$ cat config.mk
export PLATFORM = ihp-sg13g2
export DESIGN_NAME = load_store_unit
export DESIGN_NICKNAME = d
export VERILOG_FILES = /design/src/rtl/isa_mem_pkg.sv /design/src/rtl/lsu_align.sv /design/src/rtl/load_store_unit.sv
export SDC_FILE = /design/constraint.sdc
export NUM_CORES = 1
export LEC_CHECK = 0
export BUFFER_PORTS_ARGS = -buffer_cell sg13g2_buf_2
export CAP_MARGIN = 10
export CORE_ASPECT_RATIO = 1.75
export CORE_MARGIN = 22
export CORE_UTILIZATION = 38
export CTS_BUF_LIST = sg13g2_buf_8 sg13g2_buf_16
export CTS_CLUSTER_SIZE = 6
export DETAILED_ROUTE_END_ITERATION = 8
export PLACE_DENSITY = 0.65
export SETUP_SLACK_MARGIN = 0.15
export SLEW_MARGIN = 10
export SYNTH_ARGS = -nofsm -noshare
export SYNTH_HDL_FRONTEND = slang
export SYNTH_SLANG_ARGS = --single-unit
$ cat constraint.sdc
create_clock -name clk -period 5.4 [get_ports clk]
set_clock_uncertainty 0.15 [all_clocks]
set_input_delay 1.08 -clock clk [delete_from_list [all_inputs] [get_ports clk]]
set_output_delay 1.08 -clock clk [all_outputs]
set_load 0.02 [all_outputs]
$ cat src/rtl/isa_mem_pkg.sv
// ============================================================================
// Module      : isa_mem_pkg
// Description : Shared types and constants for the memory stage: the
//               load/store controller state encoding, access-size codes and
//               DataMemory geometry.
// Revision    : 1.0 - initial release
// ============================================================================
`default_nettype none

package isa_mem_pkg;

    typedef enum logic [2:0] {
        ST_IDLE    = 3'd0,
        ST_ISSUE   = 3'd1,
        ST_CAPTURE = 3'd2,
        ST_WRITE   = 3'd3,
        ST_RESP    = 3'd4
    } lsu_state_t;

    localparam logic [1:0] SIZE_BYTE = 2'b00;
    localparam logic [1:0] SIZE_HALF = 2'b01;
    localparam logic [1:0] SIZE_WORD = 2'b10;

    localparam int MEM_DATA_W  = 32;
    localparam int MEM_WADDR_W = 14;

endpackage

`default_nettype wire

$ cat src/rtl/lsu_align.sv
// ============================================================================
// Module      : lsu_align
// Description : Combinational lane logic for the load/store unit.
//               load_data : selected byte/half lane of rdata, zero- or
//                           sign-extended (word passes through).
//               merged    : rdata with wdata inserted into the selected lane
//                           (word store passes wdata through).
//               Ports: size, is_signed, lane (addr[1:0]), rdata, wdata in;
//                      load_data, merged out.
//               Sub-word lanes exist only when LSU_SUBWORD_EN is defined;
//               otherwise only the word-pass path is built.
// Revision    : 1.0 - initial release
// ============================================================================
`default_nettype none

module lsu_align
    import isa_mem_pkg::*;
(
    input  logic [1:0]            size,
    input  logic                  is_signed,
    input  logic [1:0]            lane,
    input  logic [MEM_DATA_W-1:0] rdata,
    input  logic [MEM_DATA_W-1:0] wdata,
    output logic [MEM_DATA_W-1:0] load_data,
    output logic [MEM_DATA_W-1:0] merged
);

`ifdef LSU_SUBWORD_EN
    logic [7:0]  w_byte;
    logic [15:0] w_half;

    always_comb begin
        case (lane)
            2'd0:    w_byte = rdata[7:0];
            2'd1:    w_byte = rdata[15:8];
            2'd2:    w_byte = rdata[23:16];
            default: w_byte = rdata[31:24];
        endcase
        w_half = lane[1] ? rdata[31:16] : rdata[15:0];

        case (size)
            SIZE_BYTE: load_data = {{24{is_signed & w_byte[7]}}, w_byte};
            SIZE_HALF: load_data = {{16{is_signed & w_half[15]}}, w_half};
            default:   load_data = rdata;
        endcase

        merged = rdata;
        case (size)
            SIZE_BYTE: begin
                case (lane)
                    2'd0:    merged[7:0]   = wdata[7:0];
                    2'd1:    merged[15:8]  = wdata[7:0];
                    2'd2:    merged[23:16] = wdata[7:0];
                    default: merged[31:24] = wdata[7:0];
                endcase
            end
            SIZE_HALF: begin
                if (lane[1]) merged[31:16] = wdata[15:0];
                else         merged[15:0]  = wdata[15:0];
            end
            default: merged = wdata;
        endcase
    end
`else
    logic w_unused_lane;

    assign load_data     = rdata;
    assign merged        = wdata;
    assign w_unused_lane = &{1'b0, size, is_signed, lane};
`endif

endmodule

`default_nettype wire

$ cat src/rtl/load_store_unit.sv
// ============================================================================
// Module      : load_store_unit
// Description : Memory-stage controller between execute and DataMemory.
//               Accepts one load/store at a time (valid/ready), checks for
//               faults at accept, drives the single-port one-cycle-latency
//               memory (read-modify-write for sub-word stores) and returns a
//               one-cycle response to writeback.
//               Ports: clk, rst (async, active-high);
//                      req_* request in, req_ready out;
//                      resp_* response out;
//                      mem_* strobes/address/write data out,
//                      mem_output_data in.
//               Build option: LSU_SUBWORD_EN enables byte/half accesses.
// Revision    : 1.0 - initial release
// ============================================================================
`default_nettype none

module load_store_unit
    import isa_mem_pkg::*;
#(
    parameter int ADDR_W      = 16,
    parameter int DEPTH_WORDS = 16
) (
    input  logic                  clk,
    input  logic                  rst,
    input  logic                  req_valid,
    output logic                  req_ready,
    input  logic                  req_write,
    input  logic [1:0]            req_size,
    input  logic                  req_signed,
    input  logic [ADDR_W-1:0]     req_addr,
    input  logic [MEM_DATA_W-1:0] req_wdata,
    input  logic [3:0]            req_rd,
    output logic                  resp_valid,
    output logic [MEM_DATA_W-1:0] resp_data,
    output logic [3:0]            resp_rd,
    output logic                  resp_fault,
    output logic                  mem_enable,
    output logic                  mem_read_enable,
    output logic                  mem_write_enable,
    output logic [ADDR_W-3:0]     mem_address,
    output logic [MEM_DATA_W-1:0] mem_input_data,
    input  logic [MEM_DATA_W-1:0] mem_output_data
);

    lsu_state_t            r_state;
    lsu_state_t            w_next;
    logic                  r_write;
    logic                  r_signed;
    logic                  r_fault;
    logic [1:0]            r_size;
    logic [1:0]            r_lane;
    logic [ADDR_W-3:0]     r_waddr;
    logic [MEM_DATA_W-1:0] r_wdata;
    logic [MEM_DATA_W-1:0] r_rdata;
    logic [3:0]            r_rd;
    logic                  w_accept;
    logic                  w_fault;
    logic                  w_word_store;
    logic [MEM_DATA_W-1:0] w_load_data;
    logic [MEM_DATA_W-1:0] w_merged;

`ifdef LSU_SUBWORD_EN
    logic [MEM_DATA_W-1:0] r_merged;
`else
    logic                  w_unused_merge;
    assign w_unused_merge = &{1'b0, w_merged};
`endif

    assign w_accept     = req_valid & req_ready;
    assign w_word_store = r_write & (r_size == SIZE_WORD);

    // Fault classification on the raw request; only meaningful at accept.
    always_comb begin
        w_fault = (32'(req_addr[ADDR_W-1:2]) >= 32'(DEPTH_WORDS));
        case (req_size)
            SIZE_WORD: if (req_addr[1:0] != 2'b00) w_fault = 1'b1;
`ifdef LSU_SUBWORD_EN
            SIZE_HALF: if (req_addr[0]) w_fault = 1'b1;
            SIZE_BYTE: ;
`endif
            default:   w_fault = 1'b1;
        endcase
    end

    lsu_align u_align (
        .size      (r_size),
        .is_signed (r_signed),
        .lane      (r_lane),
        .rdata     (mem_output_data),
        .wdata     (r_wdata),
        .load_data (w_load_data),
        .merged    (w_merged)
    );

    always_ff @(posedge clk or posedge rst) begin
        if (rst) r_state <= ST_IDLE;
        else     r_state <= w_next;
    end

    // Next state plus all outputs, decoded from registered state only.
    always_comb begin
        w_next           = r_state;
        req_ready        = (r_state == ST_IDLE) & ~rst;
        resp_valid       = 1'b0;
        resp_data        = '0;
        resp_rd          = '0;
        resp_fault       = 1'b0;
        mem_enable       = 1'b0;
        mem_read_enable  = 1'b0;
        mem_write_enable = 1'b0;
        mem_input_data   = '0;
        mem_address      = (r_state != ST_IDLE) ? r_waddr : '0;

        case (r_state)
            ST_IDLE: begin
                if (w_accept) w_next = w_fault ? ST_RESP : ST_ISSUE;
            end
            ST_ISSUE: begin
                mem_enable = 1'b1;
                if (w_word_store) begin
                    mem_write_enable = 1'b1;
                    mem_input_data   = r_wdata;
                    w_next           = ST_RESP;
                end else begin
                    mem_read_enable = 1'b1;
                    w_next          = ST_CAPTURE;
                end
            end
            ST_CAPTURE: begin
`ifdef LSU_SUBWORD_EN
                w_next = r_write ? ST_WRITE : ST_RESP;
`else
                w_next = ST_RESP;
`endif
            end
`ifdef LSU_SUBWORD_EN
            ST_WRITE: begin
                mem_enable       = 1'b1;
                mem_write_enable = 1'b1;
                mem_input_data   = r_merged;
                w_next           = ST_RESP;
            end
`endif
            ST_RESP: begin
                resp_valid = 1'b1;
                resp_data  = r_rdata;
                resp_rd    = r_rd;
                resp_fault = r_fault;
                w_next     = ST_IDLE;
            end
            default: w_next = ST_IDLE;
        endcase
    end

    // Request fields are captured only on the accept edge; r_rdata is
    // cleared there so stores and faults answer with zero data.
    always_ff @(posedge clk or posedge rst) begin
        if (rst) begin
            r_write  <= 1'b0;
            r_size   <= 2'b00;
            r_signed <= 1'b0;
            r_lane   <= 2'b00;
            r_waddr  <= '0;
            r_wdata  <= '0;
            r_rd     <= '0;
            r_fault  <= 1'b0;
            r_rdata  <= '0;
`ifdef LSU_SUBWORD_EN
            r_merged <= '0;
`endif
        end else begin
            if (w_accept) begin
                r_write  <= req_write;
                r_size   <= req_size;
                r_signed <= req_signed;
                r_lane   <= req_addr[1:0];
                r_waddr  <= req_addr[ADDR_W-1:2];
                r_wdata  <= req_wdata;
                r_rd     <= req_rd;
                r_fault  <= w_fault;
                r_rdata  <= '0;
            end
            if (r_state == ST_CAPTURE && !r_write) r_rdata <= w_load_data;
`ifdef LSU_SUBWORD_EN
            if (r_state == ST_CAPTURE && r_write) r_merged <= w_merged;
`endif
        end
    end

endmodule

`default_nettype wire

# Word level (Yosys, flattened, before mapping)
# Index checks and enable logic that the tools add are counted.
# word_totals
ff_bits,89
input_bits,91
out_inout_bits,88
elab_cells,45
# op_classes
order_cmp,1
n_eq_ne,6
mux,20
bitwise,4
reduce_logical,6
# op_table
operator,count
$mux 32,5
$ge 14x5->1 const B,1
$mux 14,1
$mux 1,9
$mux 3,3
$pmux 3 s3,1
$eq 2x2->1 const B,2
$mux 4,1
$reduce_bool 2->1,2
$and 1x1->1,3
$eq 3x1->1 const B,1
$eq 3x2->1 const B,1
$eq 3x3->1 const B,1
$logic_not 3->1,1
$reduce_bool 3->1,1
$ne 2x2->1 const B,1
$logic_and 1x1->1,1
$logic_not 1->1,1
$not 1->1,1

# Depth between registers and ports, before layout
# Gate-level depths: netlist (run 1).
# depth
word_depth,6
ltp_mapped,7
mapped_depth_nobuf,4

# By module
# Synthesis (run 1) repeated with hierarchy kept, for this count alone.
# unflattened
cells_unflattened,446
area_unflattened_um2,8050.5
# modules_own_cells
mod,n_inst,cells_per_inst,area_per_inst_um2,seq_area_each_um2
load_store_unit,1,382,7586.0,4507.0
lsu_align,1,64,464.5,0.0

# Worst setup path after synthesis (run 1)
# OpenSTA, ideal clock, no wires.
# synth_path
kind,input to output
startpoint,in rst
endpoint,out req_ready
arrival_time_ns,2.723
path_slack_ns,1.447
cell_stages,2
path_buffers,0
path_cell_list,inv_1 -> and2_1
# synth_via
elab_chain_len,2
# synth_rtl
item,line,rtl
start: declaration,load_store_unit.sv:25,"input logic rst,"
$not 1->1,load_store_unit.sv:104,req_ready = (r_state == ST_IDLE) & ~rst;
$and 1x1->1,load_store_unit.sv:104,
end: declaration,load_store_unit.sv:27,"output logic req_ready,"
# No other way between the ends.

# Worst setup path in the final report (run 1)
# layout_path
startpoint,reg r_state[2]
endpoint,out resp_data[21]
# layout_via
elab_chain_len,2
# layout_rtl
item,line,rtl
start: declaration,load_store_unit.sv:46,lsu_state_t r_state;
start signal: assignment,load_store_unit.sv:98,else r_state <= w_next;
$eq 3x3->1,load_store_unit.sv:115,case (r_state)
$mux 32,load_store_unit.sv:115,
end: declaration,load_store_unit.sv:35,"output logic [MEM_DATA_W-1:0] resp_data,"
# No other way between the ends.

==> impl_metrics.toml, run 1 <==
[global_route]
grt_pass1_wl_mm = 24.7
use_metal4_pct = 0.150
grt_antenna_before_repair = 0
grt_pass1_vias = 3478
grt_remaining_overflow = 0
grtUsagemetal2_pct = 16.6
grt_max_degree = 17
busiest_layer = "Metal2"
metal3_usage_pct = 11.0
track_usage_pct = 6.77

[place]
place_inst = 576
place.gp.congestion = 0.589
dpl_cell_area_mm2 = 0.00905
dp_hpwl_mm = 13.9
port_buffers = 177

[power_and_ir_drop]
p_leak_nw = 638
p_per_area_mw_per_mm2 = 178
peakVddDrop_mv = 1.29

[cells_and_area]
areaGrowthSynthToFinish_pct = 34.2
instances_no_fill = 600
nets = 686
diodes = 0
drive_gt1_share_pct = 32.8
seq_area_mm2 = 0.00436
final_area_mm2 = 0.00984
fillers = 1099
multi_input_area_mm2 = 0.00253

[clocking]
cts_setup_buffers = 0
clk_pin_slew_ns = 0.03
hold_buffers = 0
clk_latency_ns = 0.29
cts_tree = "done"
cts_repair_resize_count = 0
tritoncts.num_buffers = 17
root_buffer = "buf_8"
clock-sinks = 89
cts_buffer_depth = 2
cts_max_level = 4

[critical_path]
path_cells = "inv_1, nor3_1, buf_1, buf_1, buf_1, and2_1, buf_2"
worstPathMaxFanout = 8
cp.arrival_ns = 1.80
critPathLaunchType = "flop"
endpoint_kind = "primary output"
crit_required_ns = 4.17
cpPeakStageDelay_ns = 0.36
crit_slowest_cell = "nor3_1"
cpMostUsedCell = "buf_1"
worst-setup-path-type = "reg2out"

[logic_synthesis]
synth_top_area_cell = "dfrbpq_1"
netlist.area_leader.share_pct = 59.5
synthCells = 375
yosysSeqAreaShare_pct = 59.5
ys_ff_latch = 89
netlist_area_mm2 = 0.00733
synth_nets = 466
synth.area.top_cells = "dfrbpq_1, mux2_1, and2_1"
synth_cell_types = 21
yosysWarnings = 1
postSynthAreaPerCell_um2 = 19.6

[route]
num_vias = 3211
routed-wl-metal3_mm = 7.64
metal4_length_um = 310
drt-metal2-wl_mm = 8.55
viasPerCell = 5.35
drt_wl_total_mm = 16.5
first_pass_iters = 4
antenna_left = 0
route.detailed.drc = 0
wire_per_inst_um = 27.5
drt_iter0_drc = 96

[timing]
tightest_slew_ns = 0.448
fmax_mhz = 330
max_slew_margin_pct = 82.1
finalHoldViolations = 0
setup_viol = 0
period_share_pct = 56.1
drv_slew = 0
rsz0062_at_grt = "no"
fin_crit_ns = 3.03
drv_fanout = 1
tns_ns = 0

[outcome]
failed_checks = "fanout limit"
status = "finished, violations left"

[floorplanning]
initial_core_util_pct = 38.6
core_mm2 = 0.0190
chipWidth_um = 149
taps = 0
die_h_um = 228
io_pins = 179
rows = 48
dieArea_mm2 = 0.0339

[flow_run]
cap_violations = 0

[hold_path]
hold_class = "reg2reg"
==> Yosys cell counts <==
library cell / count
a21oi_1: 1
and2_1: 72
buf_1: 17
buf_2: 1
buf_4: 6
buf_8: 1
dfrbpq_1: 89
inv_1: 36
mux2_1: 52
nand2_1: 3
nand2b_1: 2
nand3_1: 33
nand3b_1: 1
nand4_1: 1
nor2_1: 4
nor2b_1: 14
nor3_1: 1
nor3_2: 3
nor4_1: 2
o21ai_1: 35
or3_1: 1
==> metal layers <==
metal   vias to the layer above  share of wire, %
Metal5                        -                 0
Metal1                     1738                 -
Metal2                     1421                52
Metal3                       52                46
Metal4                        0               1.9
==> logic make-up after synthesis <==
kind of cell | count (synthesis) | synth area share (%)
AND/OR/NAND/NOR | 137 | 17.2
flip-flops | 89 | 59.5
buffers and inverters | 61 | 5.99
multiplexers | 52 | 12.9
AO/OA/AOI/OAI | 36 | 4.45
==> through the flow <==
| step | hold slack (ns) | utilization, % | power (mW) | setup WS, ns |
|---|---|---|---|---|
| finish | 0.136 | 51.8 | 1.75 | 2.37 |
| global route | 0.154 | 51.8 | 1.81 | 2.13 |
| CTS | 0.139 | 51.8 | 1.77 | 2.28 |
| detailed placement | 0.126 | 47.7 | 1.12 | 2.61 |
| global placement | 0.123 | 47.7 | 1.11 | 2.65 |
| floorplan | 0.110 | - | 1.07 | 1.45 |
==> critical path: cells and delay by family (launching register included) <==
kind	cells	cell delay, ns
buf+inv	5	0.78
simple gates	2	0.48
flops	1	0.23
==> where the power goes <==
group,internal [mW],switching [mW]
registers,0.969,0.0213
logic,0.0704,0.0468
clock network,0.447,0.198
total,1.49,0.266
==> cells in the final DEF, fill, tap and decap left out <==
| master | count |
|---|---|
| nor2_1 | 4 |
| nor2b_1 | 14 |
| buf_8 | 1 |
| mux2_1 | 52 |
| nand2b_1 | 2 |
| inv_1 | 43 |
| nor3_2 | 3 |
| buf_1 | 49 |
| dfrbpq_1 | 89 |
| buf_2 | 177 |
| and2_1 | 72 |
| nand3b_1 | 1 |
| nor4_1 | 2 |
| nand3_1 | 33 |
| buf_16 | 16 |
| nand4_1 | 1 |
| or3_1 | 1 |
| a21oi_1 | 1 |
| o21ai_1 | 35 |
| nor3_1 | 1 |
| nand2_1 | 3 |
==> path summary, 6_finish.rpt <==
| path | from | endpoint | slack, ns | cells after the start |
|---|---|---|---|---|
| min in group asynchronous | rst | r_waddr[13] | 0.97 | 2 |
| max in group asynchronous | rst | r_wdata[14] | 2.98 | 7 |
| hold / removal | r_rdata[25] | r_rdata[25] | 0.14 | 2 |
| setup reg to reg | r_state[2] | r_wdata[27] | 3.52 | 8 |
| setup / recovery | r_state[2] | resp_data[21] | 2.37 | 7 |
| hold reg to reg | r_rdata[25] | r_rdata[25] | 0.14 | 2 |
==> final cells by class <==
class	instances	share of cell area, %
inverters	36	1.99
multi-input cells	225	25.8
clock buffers	17	7.62
flip-flops and latches	89	44.3
repair buffers	226	19.9
clock inverters	7	0.387
==> state kept, by name (all words and copies together) (netlist names) <==
| name | flops |
|---|---|
| r_size | 2 |
| r_wdata | 32 |
| r_rd | 4 |
| r_rdata | 32 |
| r_waddr | 14 |
| r_fault | 1 |
| r_state | 3 |
| r_write | 1 |
No activity file was read; power rests on OpenSTA's default activity.
==> inputs of run 2 (changes only) <==
--- a/config.mk
+++ b/config.mk
@@ -13,7 +13,7 @@
 export CTS_BUF_LIST = sg13g2_buf_8 sg13g2_buf_16
 export CTS_CLUSTER_SIZE = 6
 export DETAILED_ROUTE_END_ITERATION = 8
-export PLACE_DENSITY = 0.65
+export PLACE_DENSITY = 0.68
 export SETUP_SLACK_MARGIN = 0.15
 export SLEW_MARGIN = 10
 export SYNTH_ARGS = -nofsm -noshare
==> constraint.sdc (replaced) <==
create_clock -name clk -period 2.7 [get_ports clk]
set_clock_uncertainty 0.15 [all_clocks]
set_input_delay 0.54 -clock clk [delete_from_list [all_inputs] [get_ports clk]]
set_output_delay 0.54 -clock clk [all_outputs]
set_load 0.02 [all_outputs]
==> impl_metrics.toml, run 2 (same netlist as run 1, synthesis figures left out) <==
[cells_and_area]
nets = 688
reg_top3 = "r_rdata: 32 flops, r_wdata: 32 flops, r_waddr: 14 flops"
instances_no_fill = 602
final_core_util_pct = 52.0
most-common-layout-cells = "buf_2, dfrbpq_1, and2_1, mux2_1, buf_1"
diodes = 0
areaGrowthSynthToFinish_pct = 34.5
layout_commonest_cell = "buf_2"
drive_gt1_share_pct = 33.2

[timing]
period_share_pct = 82.4
fin_crit_ns = 2.23
drv_fanout = 1
max_slew_margin_pct = 83.5
tightest_slew_ns = 0.414
fmax_mhz = 449
finalHoldViolations = 0
drv_slew = 0
tns_ns = 0
rsz0062_at_grt = "no"
setup_viol = 0

[floorplanning]
dieArea_mm2 = 0.0339
taps = 0
die_h_um = 228
initial_core_util_pct = 38.6
core_mm2 = 0.0190
io_pins = 179
chipWidth_um = 149
rows = 48

[clocking]
cts_setup_buffers = 0
tritoncts.num_buffers = 17
clock-sinks = 89
hold_buffers = 0
cts_max_level = 4
root_buffer = "buf_8"
clk_latency_ns = 0.29
clk_pin_slew_ns = 0.03
cts_repair_resize_count = 0
cts_buffer_depth = 2
cts_tree = "done"

[route]
drt-metal2-wl_mm = 9.54
antenna_left = 0
num_vias = 3266
wire_per_inst_um = 28.9
drt_wl_total_mm = 17.4
metal4_length_um = 386
drt_iter0_drc = 152
route.detailed.drc = 0
viasPerCell = 5.43
routed-wl-metal3_mm = 7.47
first_pass_iters = 4

[global_route]
track_usage_pct = 7.07
grt_pass1_vias = 3496
grt_antenna_before_repair = 0
grt_max_degree = 17
grt_remaining_overflow = 0
grt_pass1_wl_mm = 25.7

[power_and_ir_drop]
power.internal_mw = 2.97
p_clk_share_pct = 37.0
p_per_area_mw_per_mm2 = 357
power.switching_mw = 0.550
switching_share_pct = 15.6
p_leak_nw = 636
totalPowerFinal_mw = 3.52
combPwrFrac_pct = 6.8
peakVddDrop_mv = 4.16
p_seq_share_pct = 56.2

[hold_path]
hold_class = "reg2reg"
worstHoldEndpoint = "r_waddr[13]"
hp-start = "r_waddr[13]"
min_path_cells = 2

[critical_path]
worst-setup-path-type = "reg2out"
worstReg2RegEnd = "r_rdata[18]"
worstPathMaxFanout = 8
critPathLaunchType = "flop"
endpoint_kind = "primary output"
rr_startpoint = "r_state[0]"
cp.arrival_ns = 1.54
crit_required_ns = 2.01
rrSetupSlack_ns = 1.14
rr_worst_depth = 7

[outcome]
status = "finished, violations left"
failed_checks = "fanout limit"

[place]
port_buffers = 177
place_inst = 578
dp_hpwl_mm = 14.5
place.gp.congestion = 0.581

[flow_run]
cap_violations = 0
[run 2: changes by cell type in the layout (fill, tap and decap cells not counted)]
cell   change
buf_2      +1
buf_4      +1
inv_1      -1
inv_2      +1
[run 2: how the worst max path moves through the flow]
stage,start,end,slack (ns),depth (start not counted)
2_1_floorplan,rst,req_ready,0.54,2
3_3_place_gp,r_write,mem_input_data[18],0.75,6
3_5_place_dp,r_write,mem_input_data[17],0.72,6
4_1_cts,r_write,mem_input_data[17],0.39,6
5_1_grt,r_write,mem_input_data[31],0.23,6
6_report,r_write,mem_input_data[17],0.47,6
[run 2: per-stage QoR]
stage / cell area (µm²) / setup WS (ns) / hold slack (ns)
3_5_place_dp: 9080 / 0.718 / 0.125
4_1_cts: 9860 / 0.390 / 0.133
3_3_place_gp: 9080 / 0.754 / 0.122
6_report: 9860 / 0.474 / 0.130
2_1_floorplan: 7340 / 0.538 / 0.110
5_1_grt: 9860 / 0.228 / 0.141
[run 2: area by class of cell]
type	instances	area, µm²
Inverter	36	198
Clock buffer	17	749
Clock inverter	7	38.1
Multi-Input combinational cell	225	2530
Sequential cell	89	4360
Timing Repair Buffer	228	1980
Fill cell	1101	9120
[run 2: power groups by stage]
stage               sequential (mW)  clock, mW  combinational [mW]
floorplan                      1.98          0               0.154
global placement               1.99          0               0.235
detailed placement             2.00          0               0.241
CTS                            1.98       1.33               0.242
global route                   1.99       1.38               0.259
finish                         1.98       1.30               0.239
[run 2: critical path, cell delays in order (launching register included)]
cell and delay (ns):
dfrbpq_1 0.19, nand3b_1 0.20, nor3_2 0.25, buf_1 0.20, buf_1 0.17, and2_1 0.12, buf_2 0.10
[run 2: metal layers]
layer   global-route usage (%)  part of all wire [%]
Metal2                    18.9                    55
Metal3                    10.3                    43
Metal4                       0                   2.2
Metal5                       0                     0
==> inputs of run 3 (changes only) <==
--- a/config.mk
+++ b/config.mk
@@ -13,7 +13,7 @@
 export CTS_BUF_LIST = sg13g2_buf_8 sg13g2_buf_16
 export CTS_CLUSTER_SIZE = 6
 export DETAILED_ROUTE_END_ITERATION = 8
-export PLACE_DENSITY = 0.68
+export PLACE_DENSITY = 0.65
 export SETUP_SLACK_MARGIN = 0.15
 export SLEW_MARGIN = 10
 export SYNTH_ARGS = -nofsm -noshare
==> constraint.sdc (replaced) <==
create_clock -name clk -period 2.35 [get_ports clk]
set_clock_uncertainty 0.15 [all_clocks]
set_input_delay 0.47 -clock clk [delete_from_list [all_inputs] [get_ports clk]]
set_output_delay 0.47 -clock clk [all_outputs]
set_load 0.02 [all_outputs]
==> impl_metrics.toml, run 3 (same netlist as run 1, synthesis figures left out) <==
[outcome]
status = "finished, violations left"
failed_checks = "fanout limit"

[critical_path]
worstReg2RegEnd = "r_rdata[18]"
cp.arrival_ns = 1.36
critPathLaunch = "r_state[2]"
rr_startpoint = "r_state[2]"
critPathLaunchType = "flop"
worst-setup-path-type = "reg2out"
rr_worst_depth = 7
rrSetupSlack_ns = 0.75
endpoint_kind = "primary output"
crit_required_ns = 1.73
worstPathMaxFanout = 8

[hold_path]
hp-start = "r_rdata[16]"
hold_class = "reg2reg"
worstHoldEndpoint = "r_rdata[16]"
min_path_cells = 2

[route]
antenna_left = 0
route.detailed.drc = 0
drt_wl_total_mm = 17.2
wire_per_inst_um = 28.3
first_pass_iters = 4
drt_iter0_drc = 101
num_vias = 3225
viasPerCell = 5.31

[clocking]
tritoncts.num_buffers = 17
root_buffer = "buf_8"
clock-sinks = 89
clk_latency_ns = 0.29
cts_buffer_depth = 2
hold_buffers = 0
cts_max_level = 4
clk_pin_slew_ns = 0.03
cts_tree = "done"

[timing]
tns_ns = 0
tightest_slew_ns = 0.305
fin_crit_ns = 1.98
max_slew_margin_pct = 87.8
period_share_pct = 84.4
drv_fanout = 1
drv_slew = 0
setup_viol = 0
rsz0062_at_grt = "no"
finalHoldViolations = 0
fmax_mhz = 504

[cells_and_area]
drive_gt1_share_pct = 34.4
reg_top3 = "r_rdata: 32 flops, r_wdata: 32 flops, r_waddr: 14 flops"
final_area_mm2 = 0.00997
layout_commonest_cell = "buf_2"
nets = 693
areaGrowthSynthToFinish_pct = 35.9
most-common-layout-cells = "buf_2, dfrbpq_1, and2_1, mux2_1, buf_1"
diodes = 0

[global_route]
grt_max_degree = 17
grt_remaining_overflow = 0
grt_pass1_wl_mm = 25.7
grt_pass1_vias = 3595
track_usage_pct = 7.02
grt_antenna_before_repair = 0

[place]
place.gp.congestion = 0.579
dp_hpwl_mm = 14.4
port_buffers = 177
dpl_cell_area_mm2 = 0.00915

[power_and_ir_drop]
peakVddDrop_mv = 4.95
p_leak_nw = 636
p_per_area_mw_per_mm2 = 406

[floorplanning]
die_h_um = 228
core_mm2 = 0.0190
rows = 48
taps = 0
io_pins = 179
chipWidth_um = 149
initial_core_util_pct = 38.6
dieArea_mm2 = 0.0339

[flow_run]
cap_violations = 0
-- run 3: cell count changes in the layout (fill, tap and decap cells not counted), sizes merged --
cell / delta
buf: +5
-- run 3: per-stage QoR --
stage | hold slack, ns | std cells | setup slack (ns) | util [%] | total power [mW]
floorplan | 0.110 | 375 | 0.328 | - | 2.45
global placement | 0.126 | 581 | 0.567 | 48.2 | 2.57
detailed placement | 0.129 | 581 | 0.556 | 48.2 | 2.58
CTS | 0.137 | 605 | 0.227 | 52.3 | 4.08
global route | 0.149 | 607 | 0.173 | 52.5 | 4.17
finish | 0.135 | 607 | 0.366 | 52.5 | 4.04
-- run 3: worst max-delay path, cell delays in order, from the launching register on --
cell	delay, ns
dfrbpq_1	0.24
inv_1	0.06
nor3_1	0.13
buf_2	0.14
buf_2	0.11
buf_1	0.16
and2_1	0.12
buf_2	0.11
-- run 3: layout make-up --
class | count | area [µm²]
fill | 1079 | 9020
sequential | 89 | 4360
multi-input combinational | 225 | 2530
timing repair buffer | 233 | 2090
clock buffer | 17 | 749
inverter | 36 | 198
clock inverter | 7 | 38.1
-- run 3: where the power goes --
part,total [mW],internal (mW),switching (mW)
combinational,0.278,0.168,0.109
clock,1.49,1.03,0.463
sequential,2.28,2.23,0.0500
total,4.04,3.42,0.623
-- run 3: layer usage --
layer | part of all wire, % | global-route usage (%) | wire (µm)
Metal2 | 53 | 17.4 | 9170
Metal3 | 46 | 11.4 | 7880
Metal4 | 0.77 | 0 | 133
Metal5 | 0 | 0 | 0
-- run 3: worst max path at each step --
stage                                    end  slack, ns
after floorplan                    req_ready       0.33
after global placement    mem_input_data[23]       0.57
after global routing           resp_data[24]       0.17
final                          resp_data[24]       0.37
after detailed placement  mem_input_data[23]       0.56
after CTS                 mem_input_data[23]       0.23
-- run 3: timing repair --
item | 4_1_cts | 5_1_grt
setup buffers | 0 | 2
resized for setup | 0 | 0
setup endpoints to repair | 0 | 12
